`src/rtl/div_iter.sv`:
```
// div_iter -- iterative radix-2 restoring divider for the execute stage.
//
// The divider accepts one request while idle. It then produces one quotient
// bit per cycle with a single (DATA_LEN+1)-bit subtract-with-borrow, and holds
// the result until the consumer takes it. It follows the RISC-V M-extension
// semantics for DIV, DIVU, REM and REMU, including divide-by-zero and signed
// overflow.
//
// Ports:
//   clk         clock, all state changes on the rising edge
//   rst_n       asynchronous active-low reset
//   in_valid    request valid
//   in_ready    request can be accepted (high only while idle)
//   div_signed  1 = DIV/REM, 0 = DIVU/REMU
//   rem_sel     1 = return remainder, 0 = return quotient
//   dividend    dividend operand (sampled only at acceptance)
//   divisor     divisor operand (sampled only at acceptance)
//   flush       abort whatever is in progress; highest priority
//   out_valid   result valid
//   out_ready   consumer accepts the result
//   result      quotient or remainder
module div_iter #(
  parameter int DATA_LEN = 32
) (
  input  logic                clk,
  input  logic                rst_n,
  input  logic                in_valid,
  output logic                in_ready,
  input  logic                div_signed,
  input  logic                rem_sel,
  input  logic [DATA_LEN-1:0] dividend,
  input  logic [DATA_LEN-1:0] divisor,
  input  logic                flush,
  output logic                out_valid,
  input  logic                out_ready,
  output logic [DATA_LEN-1:0] result
);

  localparam int CNT_W = $clog2(DATA_LEN + 1);

  typedef enum logic [1:0] {
    IDLE = 2'd0,
    CALC = 2'd1,
    DONE = 2'd2
  } state_t;

  state_t              state_reg;
  logic [CNT_W-1:0]    cnt_reg;
  logic [DATA_LEN-1:0] rem_reg;       // partial remainder
  logic [DATA_LEN-1:0] quo_reg;       // working quotient / shifted dividend
  logic [DATA_LEN-1:0] dvs_reg;       // |divisor|
  logic                signed_reg;
  logic                rem_sel_reg;
  logic                quo_neg_reg;
  logic                rem_neg_reg;
  logic                in_ready_reg;
  logic                out_valid_reg;
  logic [DATA_LEN-1:0] result_reg;

  assign in_ready  = in_ready_reg;
  assign out_valid = out_valid_reg;
  assign result    = result_reg;

  // ---------------------------------------------------------------------
  // Request decode: operand magnitudes and special cases
  // ---------------------------------------------------------------------
  logic                dvd_neg;
  logic                dvs_neg;
  logic [DATA_LEN-1:0] dvd_abs;
  logic [DATA_LEN-1:0] dvs_abs;
  logic                div_zero;
  logic                sig_ovf;
  logic                accept;

  assign dvd_neg  = div_signed & dividend[DATA_LEN-1];
  assign dvs_neg  = div_signed & divisor[DATA_LEN-1];
  // For the most negative value the negation wraps back to itself. Read as
  // unsigned, that is still the correct magnitude.
  assign dvd_abs  = dvd_neg ? -dividend : dividend;
  assign dvs_abs  = dvs_neg ? -divisor  : divisor;
  assign div_zero = (divisor == '0);
  assign sig_ovf  = div_signed
                  && (dividend == {1'b1, {(DATA_LEN-1){1'b0}}})
                  && (divisor == '1);
  // in_ready_reg is high exactly while the state is IDLE.
  assign accept   = in_valid & in_ready_reg & ~flush;

  // ---------------------------------------------------------------------
  // One restoring step
  // ---------------------------------------------------------------------
  // The shifted remainder carries one extra bit. Because rem < |divisor|
  // <= 2^DATA_LEN-1, the shift can overflow DATA_LEN bits. With the extra
  // bit, the top bit of the (DATA_LEN+1)-bit difference is a true borrow.
  logic [DATA_LEN:0]   rem_sh;
  logic [DATA_LEN:0]   trial;
  logic                no_borrow;
  logic [DATA_LEN-1:0] rem_step;
  logic [DATA_LEN-1:0] quo_step;

  assign rem_sh    = {rem_reg, quo_reg[DATA_LEN-1]};
  assign trial     = rem_sh - {1'b0, dvs_reg};
  assign no_borrow = ~trial[DATA_LEN];
  assign rem_step  = no_borrow ? trial[DATA_LEN-1:0] : rem_sh[DATA_LEN-1:0];
  assign quo_step  = {quo_reg[DATA_LEN-2:0], no_borrow};

  // ---------------------------------------------------------------------
  // Sign fix-up applied when the result is published
  // ---------------------------------------------------------------------
  logic [DATA_LEN-1:0] quo_fix;
  logic [DATA_LEN-1:0] rem_fix;
  logic [DATA_LEN-1:0] fin_val;

  assign quo_fix = (signed_reg & quo_neg_reg) ? -quo_reg : quo_reg;
  assign rem_fix = (signed_reg & rem_neg_reg) ? -rem_reg : rem_reg;
  assign fin_val = rem_sel_reg ? rem_fix : quo_fix;

  // ---------------------------------------------------------------------
  // Control FSM with registered outputs
  // ---------------------------------------------------------------------
  // DONE is split into two phases. With out_valid low, the DONE cycle
  // publishes the result. This gives the DATA_LEN+1 latency for normal
  // requests and 1 for special cases. With out_valid high, DONE waits
  // for the handshake.
  always_ff @(posedge clk or negedge rst_n) begin
    if (!rst_n) begin
      state_reg     <= IDLE;
      cnt_reg       <= '0;
      rem_reg       <= '0;
      quo_reg       <= '0;
      dvs_reg       <= '0;
      signed_reg    <= 1'b0;
      rem_sel_reg   <= 1'b0;
      quo_neg_reg   <= 1'b0;
      rem_neg_reg   <= 1'b0;
      in_ready_reg  <= 1'b1;
      out_valid_reg <= 1'b0;
      result_reg    <= '0;
    end else if (flush) begin
      // Abort from any state. result keeps its last value.
      state_reg     <= IDLE;
      cnt_reg       <= '0;
      in_ready_reg  <= 1'b1;
      out_valid_reg <= 1'b0;
    end else begin
      case (state_reg)
        IDLE: begin
          if (accept) begin
            signed_reg   <= div_signed;
            rem_sel_reg  <= rem_sel;
            in_ready_reg <= 1'b0;
            if (div_zero) begin
              // Results come from the raw operands; no sign fix-up.
              quo_reg     <= '1;
              rem_reg     <= dividend;
              quo_neg_reg <= 1'b0;
              rem_neg_reg <= 1'b0;
              cnt_reg     <= '0;
              state_reg   <= DONE;
            end else if (sig_ovf) begin
              quo_reg     <= dividend;
              rem_reg     <= '0;
              quo_neg_reg <= 1'b0;
              rem_neg_reg <= 1'b0;
              cnt_reg     <= '0;
              state_reg   <= DONE;
            end else begin
              quo_reg     <= dvd_abs;
              rem_reg     <= '0;
              dvs_reg     <= dvs_abs;
              quo_neg_reg <= dvd_neg ^ dvs_neg;
              rem_neg_reg <= dvd_neg;
              cnt_reg     <= CNT_W'(DATA_LEN);
              state_reg   <= CALC;
            end
          end
        end

        CALC: begin
          rem_reg <= rem_step;
          quo_reg <= quo_step;
          cnt_reg <= cnt_reg - CNT_W'(1);
          if (cnt_reg == CNT_W'(1)) begin
            state_reg <= DONE;
          end
        end

        DONE: begin
          if (!out_valid_reg) begin
            result_reg    <= fin_val;
            out_valid_reg <= 1'b1;
          end else if (out_ready) begin
            out_valid_reg <= 1'b0;
            in_ready_reg  <= 1'b1;
            state_reg     <= IDLE;
          end
        end

        default: begin
          state_reg     <= IDLE;
          in_ready_reg  <= 1'b1;
          out_valid_reg <= 1'b0;
        end
      endcase
    end
  end

endmodule

```
`config.mk`:
```
export PLATFORM = ihp-sg13g2
export DESIGN_NAME = div_iter
export DESIGN_NICKNAME = d
export VERILOG_FILES = /design/src/rtl/div_iter.sv
export SDC_FILE = /design/constraint.sdc
export NUM_CORES = 1
export LEC_CHECK = 0
export ABC_AREA = 0
export ABC_CLOCK_PERIOD_IN_PS = 4300
export BUFFER_PORTS_ARGS = -buffer_cell sg13g2_buf_2
export CAP_MARGIN = 20
export CORE_MARGIN = 20
export CORE_UTILIZATION = 50
export CTS_BUF_LIST = sg13g2_buf_8 sg13g2_buf_16
export CTS_CLUSTER_DIAMETER = 80
export DETAILED_ROUTE_END_ITERATION = 10
export MAX_ROUTING_LAYER = Metal4
export PLACE_DENSITY_LB_ADDON = 0.3
export SYNTH_ARGS = -nofsm -noshare
export SYNTH_HDL_FRONTEND = slang
export SYNTH_SLANG_ARGS = --single-unit
```
`constraint.sdc`:
```
create_clock -name clk -period 4.3 [get_ports clk]
set_input_delay 0.86 -clock clk [delete_from_list [all_inputs] [get_ports clk]]
set_output_delay 0.86 -clock clk [all_outputs]
set_load 0.03 [all_outputs]
```
=== Word level (Yosys, flattened, before mapping) ===
Cells that the tools add are included.

* Add/sub/neg operators: 6
* Eq/ne operators: 12
* Reductions and logical operators: 14
* Multiplexer cells: 39
* Bitwise operators: 12

{| class="wikitable"
|+ Operator list
! operator !! number
|-
| $mux 32 || 11
|-
| $neg 32->32 || 4
|-
| $pmux 32 s2 || 2
|-
| $eq 32x32->1 const B || 2
|-
| $sub 33x32->33 || 1
|-
| $logic_not 32->1 || 1
|-
| $mux 6 || 4
|-
| $mux 2 || 7
|-
| $ne 3x3->1 const B || 4
|-
| $pmux 6 s2 || 1
|-
| $mux 1 || 11
|-
| $reduce_and 3->1 || 3
|-
| $reduce_and 4->1 || 2
|-
| $and 1x1->1 || 6
|-
| $eq 6x1->1 const B || 1
|-
| $pmux 2 s3 || 1
|-
| $sub 6x1->6 const B || 1
|-
| $not 1->1 || 5
|-
| $reduce_and 5->1 || 1
|-
| $ne 2x2->1 const B || 2
|-
| $pmux 1 s3 || 1
|-
| $reduce_bool 3->1 || 1
|-
| $eq 2x1->1 const B || 1
|-
| $eq 2x2->1 const B || 1
|-
| other kinds (8) || 9
|}

* Output and inout bits: 34
* Input bits: 71
* Register bits after elaboration: 142
* Word-level logic and storage cells: 95

=== Depth between registers and ports, before layout ===
Gate-level depths: netlist of run 1.

* Depth in word-level cells: 8
* Gate-level depth with buffers: 17

=== Worst setup path before layout of run 1 ===
Ideal clock, no wire load.

* Path type: input to register
* From: input divisor[0]
* To: register rem_reg[11]
* Path slack: 1541 ps
* Arrival: 2621 ps
* Library setup time: 138 ps
* Cell stages on the path: 16
* Data required time: 4162 ps
* Buffers on the path: 6
* Cells stage by stage: buf_8 > nor4_2 > and4_1 > buf_2 > and4_1 > buf_8 > nand4_1 > nor4_2 > nand2_2 > or2_1 > buf_4 > nor2_2 > buf_8 > buf_16 > a21oi_2 > a221oi_1

* Word-level cells in the longest chain between the ends: 4

{| class="wikitable"
|+ RTL lines
! item !! RTL line !! text
|-
| start: declaration || 32 || <nowiki>input logic [DATA_LEN-1:0] divisor,</nowiki>
|-
| $logic_not 32->1 || 81 || <nowiki>assign div_zero = (divisor == '0);</nowiki>
|-
| $mux 32 || 151 || <nowiki>if (div_zero) begin</nowiki>
|-
| $mux 32 || 147 || <nowiki>if (accept) begin</nowiki>
|-
| $pmux 32 s2 || 145 || <nowiki>case (state_reg)</nowiki>
|-
| end signal: assignment || 154 || <nowiki>rem_reg <= dividend;</nowiki>
|-
| end signal: assignment || 179 || <nowiki>rem_reg <= rem_step;</nowiki>
|-
| end: declaration || 49 || <nowiki>logic [DATA_LEN-1:0] rem_reg;</nowiki>
|}

No other way between the ends. The select of a mux whose other input is x is not followed.
A chain may end at the register's enable or synchronous reset.

=== Worst setup path after layout of run 1 ===
* From: input divisor[0]
* To: register rem_reg[6]

The elaborated chain is that of the path after synthesis.

==> metrics.csv, run 1 <==
metric,value,unit
status,"complete, but fails checks",
violations,max-fanout violations,
min_path_type,reg2reg,
yosys.area.top_type,dfrbpq_1,
leakagePower,1240,nW
cts_made_buffers,49,
dp_cells,1642,
worstPathMaxFanout,8,
switching_share,36.0,%
yosys_warnings,1,
ctsHoldBuffers,0,
start_util,51.0,%
seqCellArea,0.00696,mm^2
setup_viol,0,
grt_max_degree,17,
finalHoldViolations,0,
drt_iter0_drc,579,
die_w,244,um
drv_fanout,1,
cap_violations,0,
die_area,0.0596,mm^2
syn2layout_area_growth,9.48,%
diodes,0,
layout.nets,1764,
cts_tree,done,
period_needed,3.12,ns
antenna_found_initial,0,
final_cells,1705,
clk_path_buf_depth,3,
ys_top_cells_by_count,"208 x nand2_1, 174 x o21ai_1, 142 x dfrbpq_1",
grt_pass1_vias,10700,
setup_slack,1.18,ns
postLayoutCellArea,0.0228,mm^2
p_per_area,345,mW/mm^2
critPathLaunchType,input port,
path_class,in2reg,
synth_top_cell_area_share,33.4,%
power_switching,2.84,mW
total_power,7.88,mW
clock_latency,0.38,ns
core,0.0409,mm^2
drtPass1Iterations,5,
cts-resized-gates,0,
wirelength,44100,um
netlist_area,0.0209,mm^2
dp_hpwl,36200,um
syn_inst,1557,
vdd_drop_max,10.5,mV
relSlewSlack,75.1,%
num_rows,53,
dieHeight,244,um
fmax,320,MHz
via_count,10800,
dpl-instance-area,0.0212,mm^2
yosysMostFrequentCell,nand2_1,
avgSynthCellArea,13.4,um^2
gp_congestion,0.655,
antenna_left,0,
multi_input_area,0.0120,mm^2
yosysSeqAreaShare,33.4,%
clockRootBuffer,buf_8,
final_util,55.9,%
routed.top_layer,Metal4,
p_int,5.05,mW
rsz0062_at_grt,no,
synth-seq-cells,142,
dr_wl_metal4,1940,um
globalRoute.totalOverflow,0,
skew,0.0139,ns
drcViolationCount,0,
portBuffers,104,
finalMaxSlewViolations,0,
cts.sinks,142,
arrival,3.36,ns
worstPathRequired,4.54,ns
via_per_inst,6.35,
ioPinCount,105,
min_from,result[8]$_DFFE_PN0P_,
wl_metal3,21300,um
wire_per_inst,25.9,um
clkSlewWorstSetupHoldPaths,0.02,ns
period_share,72.6,%
yosysUniqueCellTypes,37,
whs,0.276,ns
grt_pass1_wl,68100,um
pwr-share-clk,20.3,%
htreeDepth,5,
worst_slew_pin_slew,0.625,ns
reg2reg_from,rem_reg[7]$_DFFE_PN0P_,
dp_slack,0.837,ns
tapCellCount,0,
drive_above_1_share,11.1,%
endpoint_kind,flip-flop,
seq_power_share,39.1,%
crit_start,divisor[0],
synth_nets,1628,
fillers,2353,
ys.flop_type,dfrbpq_1,
setup_tns,0,ns
cts_setup_buffers,0,
grt_util_all_layers,13.4,%
synth.area.top_cells,"dfrbpq_1 33%, o21ai_1 7.6%, nand2_1 7.2%, xnor2_1 7.0%, a21oi_1 6.0%",
share_comb_of_total_power,40.7,%
wl_metal2,20900,um
[metal layers]
metal | up-vias | global-route usage [%]
Metal5 | - | -
Metal4 | 0 | 0.428
Metal3 | 289 | 16.9
Metal2 | 4863 | 22.0
Metal1 | 5681 | -
[worst max-delay path, stage by stage]
cell	delay [ns]
buf_2	0.09
nor4_2	0.18
and4_1	0.23
and4_1	0.27
nand4_1	0.29
nor4_2	0.22
nand2_2	0.19
or2_1	0.26
nor2_2	0.13
buf_1	0.17
buf_1	0.26
a21oi_2	0.11
a22oi_1	0.07
[power groups by stage]
stage / logic [mW] / registers (mW) / clock network (mW)
6_report: 3.21 / 3.08 / 1.60
5_1_grt: 3.54 / 3.15 / 1.67
4_1_cts: 3.19 / 3.08 / 1.60
2_1_floorplan: 2.64 / 2.93 / 0
3_3_place_gp: 3.11 / 3.08 / 0
3_5_place_dp: 3.17 / 3.09 / 0
[cell families after synthesis]
group | count (synthesis) | share of synthesized area, %
buffers and inverters | 226 | 9.13
xor gates and xnor gates | 158 | 11.0
and+or+nand+nor | 583 | 24.0
AOI/OAI and AO/OA | 421 | 20.2
DFF | 142 | 33.4
muxes | 27 | 2.35
[path summary, 6_finish.rpt]
path                                            to  slack [ns]  depth (start not counted)
max                         rem_reg[6]$_DFFE_PN0P_        1.18                         13
min                          result[8]$_DFFE_PN0P_        0.28                          2
max reg2reg                 rem_reg[7]$_DFFE_PN0P_        1.41                         14
min reg2reg                  result[8]$_DFFE_PN0P_        0.28                          2
max in group asynchronous  rem_reg[22]$_DFFE_PN0P_        2.55                          5
min in group asynchronous  quo_reg[26]$_DFFE_PN0P_        0.70                          1
[area by class of cell]
class,count,share of cell area (%)
Clock buffer,49,6.59
Sequential cell,142,30.5
Timing Repair Buffer,228,8.08
Multi-Input combinational cell,1189,52.5
Clock inverter,14,0.334
Inverter,83,1.99
[layout by cell type, fill, tap and decap left out, types with 16 or more instances in the layout]
master    instances
dfrbpq_1        142
nand2b_1         32
inv_1            95
xor2_1           57
nor2_1          123
buf_2           104
nor2b_1          33
buf_8            33
buf_1           124
nand4_1          21
xnor2_1         101
mux2_1           27
nand2_1         208
nand3_1          28
o21ai_1         174
a21o_1           19
buf_16           16
and2_1           17
nor3_1           48
a21oi_1         139
a21oi_2          18
nor4_1           23
a22oi_1          45
a221oi_1         26
Power figures use the tool's default switching activity.
==> inputs of run 2 (changes only) <==
- ABC_AREA: 0 -> 1
- ABC_CLOCK_PERIOD_IN_PS: 4300 -> 3100
- clock period: 4.3 -> 3.1 ns (I/O delays scaled with it)
==> run 2 against run 1 <==
Net effect: the flow finishes with violations (max-fanout violations, negative setup slack); critical path depth increased by 27; cell area increased by 14%; via count increased by 10%; sequential cell count unchanged; worst hold slack improved by 0.012 ns; clock power increased by 39%; critical path type unchanged; largest power group unchanged.
==> metrics.csv, run 2 <==
metric,value,unit,change
worstPathMaxFanout,8,,unchanged
ioPinCount,105,,unchanged
cts.sinks,142,,unchanged
layout.nets,2086,,+18%
dp_slack,-0.749,ns,-1.59 ns
grt_util_all_layers,14.5,%,+1.0 points
rsz0062_at_grt,yes,,
final_util,68.9,%,+13 points
yosysUniqueCellTypes,35,,-5.4%
ys.flop_type,dfrbpq_1,,
setup_slack,-0.699,ns,-1.88 ns
via_count,12000,,+10%
ctsHoldBuffers,0,,unchanged
worst_slew_pin_slew,0.392,ns,-0.233 ns
core,0.0378,mm^2,-7.6%
drv_fanout,1,,unchanged
avgSynthCellArea,12.8,um^2,-4.7%
critPathLaunchType,input port,,
crit_start,dividend[0],,
diodes,0,,unchanged
antenna_left,0,,unchanged
finalHoldViolations,0,,unchanged
die_w,236,um,-3.2%
yosysSeqAreaShare,36.1,%,+2.7 points
synth_top_cell_area_share,36.1,%,+2.7 points
portBuffers,104,,unchanged
worstPathRequired,3.32,ns,-1.22 ns
yosysMostFrequentCell,nand2_1,,
tapCellCount,0,,unchanged
synth-seq-cells,142,,unchanged
drtPass1Iterations,4,,-1
start_util,51.1,%,+0.053 points
dieHeight,236,um,-3.2%
clock_latency,0.38,ns,about the same
netlist_area,0.0193,mm^2,-7.5%
layout.cells.most_common,buf_1,,
clk_path_buf_depth,3,,unchanged
share_comb_of_total_power,45.9,%,+5.2 points
dp_hpwl,35100,um,-3.1%
vdd_drop_max,13.7,mV,+30%
wirelength,48600,um,+10%
syn2layout_area_growth,35.0,%,
total_power,11.9,mW,+51%
min_path_type,reg2reg,,
critPathMostFrequentCell,nor2_2,,
r2r-end,result[31]$_DFFE_PN0P_,,
htreeDepth,5,,unchanged
gp_congestion,0.649,,-0.98%
synth_nets,1582,,-2.8%
reg2reg_from,rem_reg[0]$_DFFE_PN0P_,,
globalRoute.totalOverflow,0,,unchanged
drcViolationCount,0,,unchanged
yosys_warnings,1,,unchanged
clkSlewWorstSetupHoldPaths,0.03,ns,about the same
antenna_found_initial,0,,unchanged
path_class,in2reg,,
final_cells,2027,,+19%
cp_slowest_stage_delay,0.16,ns,-0.13 ns
ys_top_cells_by_count,"264 x nand2_1, 159 x o21ai_1, 155 x a21oi_1",,
grt_pass1_wl,68800,um,+1.1%
synth.area.top_cells,"dfrbpq_1 36%, nand2_1 9.9%, o21ai_1 7.5%, a21oi_1 7.3%, nand3_1 6.4%",,
via_per_inst,5.90,,-7.1%
dp_cells,1816,,+11%
cts_made_buffers,49,,unchanged
cts_tree,done,,
cap_violations,0,,unchanged
seq_power_share,35.4,%,-3.7 points
finalMaxSlewViolations,0,,unchanged
die_area,0.0559,mm^2,-6.3%
rrSetupSlack,-0.23,ns,-1.64 ns
pwr-share-clk,18.7,%,-1.6 points
hold_path_depth,2,,unchanged
arrival,4.02,ns,+0.66 ns
period_share,123,%,
clockRootBuffer,buf_8,,
drt_iter0_drc,738,,+27%
period_needed,3.80,ns,
switching_share,36.6,%,+0.69 points
grt_max_degree,17,,unchanged
mostFrequentLayoutCells,"360 x buf_1, 212 x nand2_1, 159 x o21ai_1",,
leakagePower,937,nW,-25%
violations,"max-fanout violations, negative setup slack",,
p_int,7.53,mW,+49%
crit_slowest_cell,nand4_1,,
wire_per_inst,24.0,um,-7.3%
p_per_area,457,mW/mm^2,+32%
grt_pass1_vias,11200,,+4.6%
power_switching,4.36,mW,+54%
setup.worst_path.end,dvs_reg[12]$_DFFE_PN0P_,,
fmax,263,MHz,
reg2reg_depth,40,,+26
syn_inst,1511,,-3.0%
setup_viol,104,,+104
status,"complete, but fails checks",,
relSlewSlack,84.3,%,+9.3 points
yosys.area.top_type,dfrbpq_1,,
endpoint_kind,flip-flop,,
num_rows,51,,-3.8%
skew,0.0138,ns,-0.000109 ns
drive_above_1_share,22.8,%,+12 points
[run 2: cell types whose count changed after synthesis, moves of 21 or more]
cell	before	now
nand3_1	28	135
inv_1	81	142
nand2_1	208	264
buf_1	99	48
xnor2_1	101	62
nor2_2	4	40
nor3_1	48	13
xor2_1	57	30
a221oi_1	26	1
nor4_1	23	1
inv_2	2	23
[run 2: critical path, delay by kind of cell]
family | cells | cell delay (ns)
AOI/OAI and AO/OA | 1 | 0.11
buffers and inverters | 13 | 0.75
and+or+nand+nor | 26 | 2.51
[run 2: kinds of logic after synthesis]
family	Yosys count	share of synthesized area [%]
buffers and inverters	242	9.01
multiplexers	14	1.32
AND/OR/NAND/NOR	658	28.9
flip-flops	142	36.1
XOR/XNOR	92	6.93
AO/OA/AOI/OAI	363	17.8
[run 2: layer usage]
| layer | GRT usage (%) | wire [um] | vias up |
|---|---|---|---|
| Metal5 | - | 0 | - |
| Metal4 | 0.558 | 3860 | 0 |
| Metal3 | 17.4 | 21300 | 529 |
| Metal2 | 24.6 | 23500 | 5323 |
| Metal1 | - | - | 6117 |
[run 2: worst min path at each step]
stage                                   end  slack [ns]               startpoint
floorplan           rem_neg_reg$_DFFE_PN0P_        0.27  rem_neg_reg$_DFFE_PN0P_
global placement      result[1]$_DFFE_PN0P_        0.28    result[1]$_DFFE_PN0P_
detailed placement    result[1]$_DFFE_PN0P_        0.28    result[1]$_DFFE_PN0P_
CTS                   result[1]$_DFFE_PN0P_        0.29    result[1]$_DFFE_PN0P_
global route         result[11]$_DFFE_PN0P_        0.31   result[11]$_DFFE_PN0P_
finish                result[1]$_DFFE_PN0P_        0.29    result[1]$_DFFE_PN0P_
[run 2: power groups by stage]
stage	clock [mW]	sequential, mW	combinational (mW)
3_5_place_dp	0	4.19	4.76
4_1_cts	2.23	4.17	4.82
5_1_grt	2.33	4.28	6.01
3_3_place_gp	0	4.16	4.66
6_report	2.23	4.20	5.45
2_1_floorplan	0	4.18	3.29
[run 2: final cells by class]
type | count | area, um^2
repair buffers | 528 | 5260
clock inverters | 14 | 76.2
inverters | 167 | 1050
flip-flops and latches | 142 | 6960
multi-input cells | 1127 | 11200
clock buffers | 49 | 1500
fillers | 1821 | 11700
[run 2: per-stage QoR]
step	hold slack [ns]	cell area, um^2	setup TNS, ns
after global placement	0.282	21900	-46.30
final	0.288	26000	-37.22
after global routing	0.309	26000	-59.62
after floorplan	0.268	19600	-20.93
after CTS	0.292	23900	-17.63
after detailed placement	0.284	21900	-62.43
[run 2: timing repair]
item	4_1_cts	5_1_grt
resized for setup	19	193
endpoints found under the setup margin	101	109
pin swaps	12	63
setup buffers	35	139
==> inputs of run 3 (changes only) <==
- CORE_UTILIZATION: 50 -> 55
==> run 3 against run 2 <==
Net effect: the run still ends with max-fanout violations, negative setup slack unresolved; sequential share of layout area up 0.19 points; sequential cell count did not move; non-clock buffer count down 21; global-route usage is 2.9 points higher; combinational power up 3%; via count increased by 6.9%; register-to-register slack got worse by 0.17 ns; cell area shrank 0.72%; largest power group unchanged.
==> metrics.csv, run 3 (synthesis gave the netlist of run 2 again) <==
metric,value,unit,change
hold_path_depth,2,,unchanged
min_path_type,reg2reg,,
cap_violations,0,,unchanged
wire_per_inst,27.0,um,+12%
rrSetupSlack,-0.40,ns,-0.17 ns
dieHeight,227,um,-3.9%
rsz0062_at_grt,yes,,
via_per_inst,6.38,,+8.1%
critPathMostFrequentCell,nor2_2,,
finalMaxSlewViolations,0,,unchanged
dp_hpwl,34500,um,-1.6%
worst_slew_pin_slew,0.386,ns,-0.00603 ns
die_w,227,um,-3.9%
core,0.0339,mm^2,-10%
die_area,0.0516,mm^2,-7.6%
num_rows,48,,-5.9%
antenna_found_initial,0,,unchanged
use_metal2,29.8,%,+5.2 points
tapCellCount,0,,unchanged
htreeDepth,5,,unchanged
layout.nets,2065,,-1.0%
p_per_area,468,mW/mm^2,+2.4%
start_util,56.9,%,+5.8 points
relSlewSlack,84.6,%,+0.24 points
setup_viol,106,,+1.9%
diodes,0,,unchanged
crit_slowest_cell,nand3b_1,,
dpl-instance-area,0.0218,mm^2,-0.53%
multi_input_area,0.0112,mm^2,about the same
violations,"max-fanout violations, negative setup slack",,
grt_util_all_layers,17.4,%,+2.9 points
final_cells,2006,,-1.0%
r2r-end,result[31]$_DFFE_PN0P_,,
ioPinCount,105,,unchanged
wirelength,54100,um,+11%
portBuffers,104,,unchanged
final_util,76.3,%,+7.3 points
clk_path_buf_depth,3,,unchanged
use_metal3,19.1,%,+1.7 points
dp_cells,1805,,-0.61%
reg2reg_from,rem_reg[1]$_DFFE_PN0P_,,
status,"complete, but fails checks",,
worstPathRequired,3.33,ns,about the same
period_needed,4.18,ns,+0.378 ns
cts.sinks,142,,unchanged
layout.cells.most_common,buf_1,,
drive_above_1_share,22.6,%,-0.16 points
clkSlewWorstSetupHoldPaths,0.02,ns,about the same
via_count,12800,,+6.9%
antenna_left,0,,unchanged
drcViolationCount,0,,unchanged
worstPathMaxFanout,5,,-3
grt_max_degree,17,,unchanged
skew,0.0167,ns,+0.00290 ns
grt_pass1_vias,11600,,+3.6%
cp_slowest_stage_delay,0.19,ns,+0.03 ns
leakagePower,733,nW,-22%
critPathLaunchType,input port,,
setup_slack,-1.08,ns,-0.378 ns
cts_tree,done,,
top_usage_layer,Metal2,,
grt_pass1_wl,75700,um,+10%
period_share,135,%,+12 points
clockRootBuffer,buf_8,,
finalHoldViolations,0,,unchanged
globalRoute.totalOverflow,0,,unchanged
postLayoutCellArea,0.0258,mm^2,-0.72%
whs,0.288,ns,+0.0000320 ns
gp_congestion,0.667,,+2.8%
mostFrequentLayoutCells,"346 x buf_1, 221 x nand2_1, 159 x o21ai_1",,
min_from,result[1]$_DFFE_PN0P_,,
clock_latency,0.38,ns,about the same
drtPass1Iterations,5,,+1
endpoint_kind,flip-flop,,
seqCellArea,0.00696,mm^2,about the same
syn2layout_area_growth,34.0,%,
cts_made_buffers,49,,unchanged
hold-path-endpoint,result[1]$_DFFE_PN0P_,,
fillers,1389,,-24%
fmax,239,MHz,-9.1%
arrival,4.41,ns,+0.39 ns
use_metal4,2.70,%,+2.1 points
drt_iter0_drc,1155,,+57%
path_class,in2reg,,
vdd_drop_max,10.5,mV,-24%
drv_fanout,1,,unchanged
reg2reg_depth,39,,-2.5%
-- run 3: worst max path at each step --
| stage | end | slack [ns] | depth (start not counted) | start |
|---|---|---|---|---|
| floorplan | rem_reg[15]$_DFFE_PN0P_ | -0.26 | 34 | divisor[2] |
| global placement | dvs_reg[22]$_DFFE_PN0P_ | -0.48 | 40 | dividend[0] |
| detailed placement | dvs_reg[21]$_DFFE_PN0P_ | -0.68 | 40 | dividend[0] |
| CTS | quo_reg[4]$_DFFE_PN0P_ | -0.20 | 50 | dividend[1] |
| global route | dvs_reg[11]$_DFFE_PN0P_ | -1.22 | 40 | dividend[0] |
| finish | dvs_reg[13]$_DFFE_PN0P_ | -1.08 | 40 | dividend[0] |
-- run 3: metrics by stage --
step	worst slack, ns	setup TNS, ns	power [mW]
floorplan	-0.264	-20.93	7.46
global placement	-0.480	-43.46	8.84
detailed placement	-0.683	-56.81	8.98
CTS	-0.201	-9.46	11.3
finish	-1.08	-67.29	12.1
global route	-1.22	-85.18	12.8
-- run 3: repair_timing --
| action | 4_1_cts | 5_1_grt |
|---|---|---|
| setup buffers | 78 | 81 |
| pin swaps | 14 | 93 |
| gates resized for setup | 35 | 169 |
| hold buffers | 0 | 0 |
| cloned | 0 | 0 |
| endpoints found under the setup margin | 102 | 110 |
-- run 3: area by class of cell --
type / instances / area share (%)
multi-input combinational: 1127 / 43.2
sequential: 142 / 26.9
timing repair buffer: 507 / 19.7
clock buffer: 49 / 5.82
inverter: 167 / 4.02
clock inverter: 14 / 0.295
-- run 3: layer usage --
layer | share of wire (%) | wire length (um)
Metal5 | 0 | 0
Metal4 | 13 | 7190
Metal3 | 41 | 22100
Metal2 | 46 | 24800
-- run 3: worst max-delay path, delay by kind of cell --
family / cells / cell delay (ns)
AND/OR/NAND/NOR: 26 / 2.90
buffers and inverters: 13 / 0.76
AO/OA/AOI/OAI: 1 / 0.10
-- run 3: power by group --
group / internal (mW) / total, mW / switching [mW]
registers: 3.71 / 4.24 / 0.534
logic: 2.23 / 5.60 / 3.37
clock network: 1.54 / 2.24 / 0.701
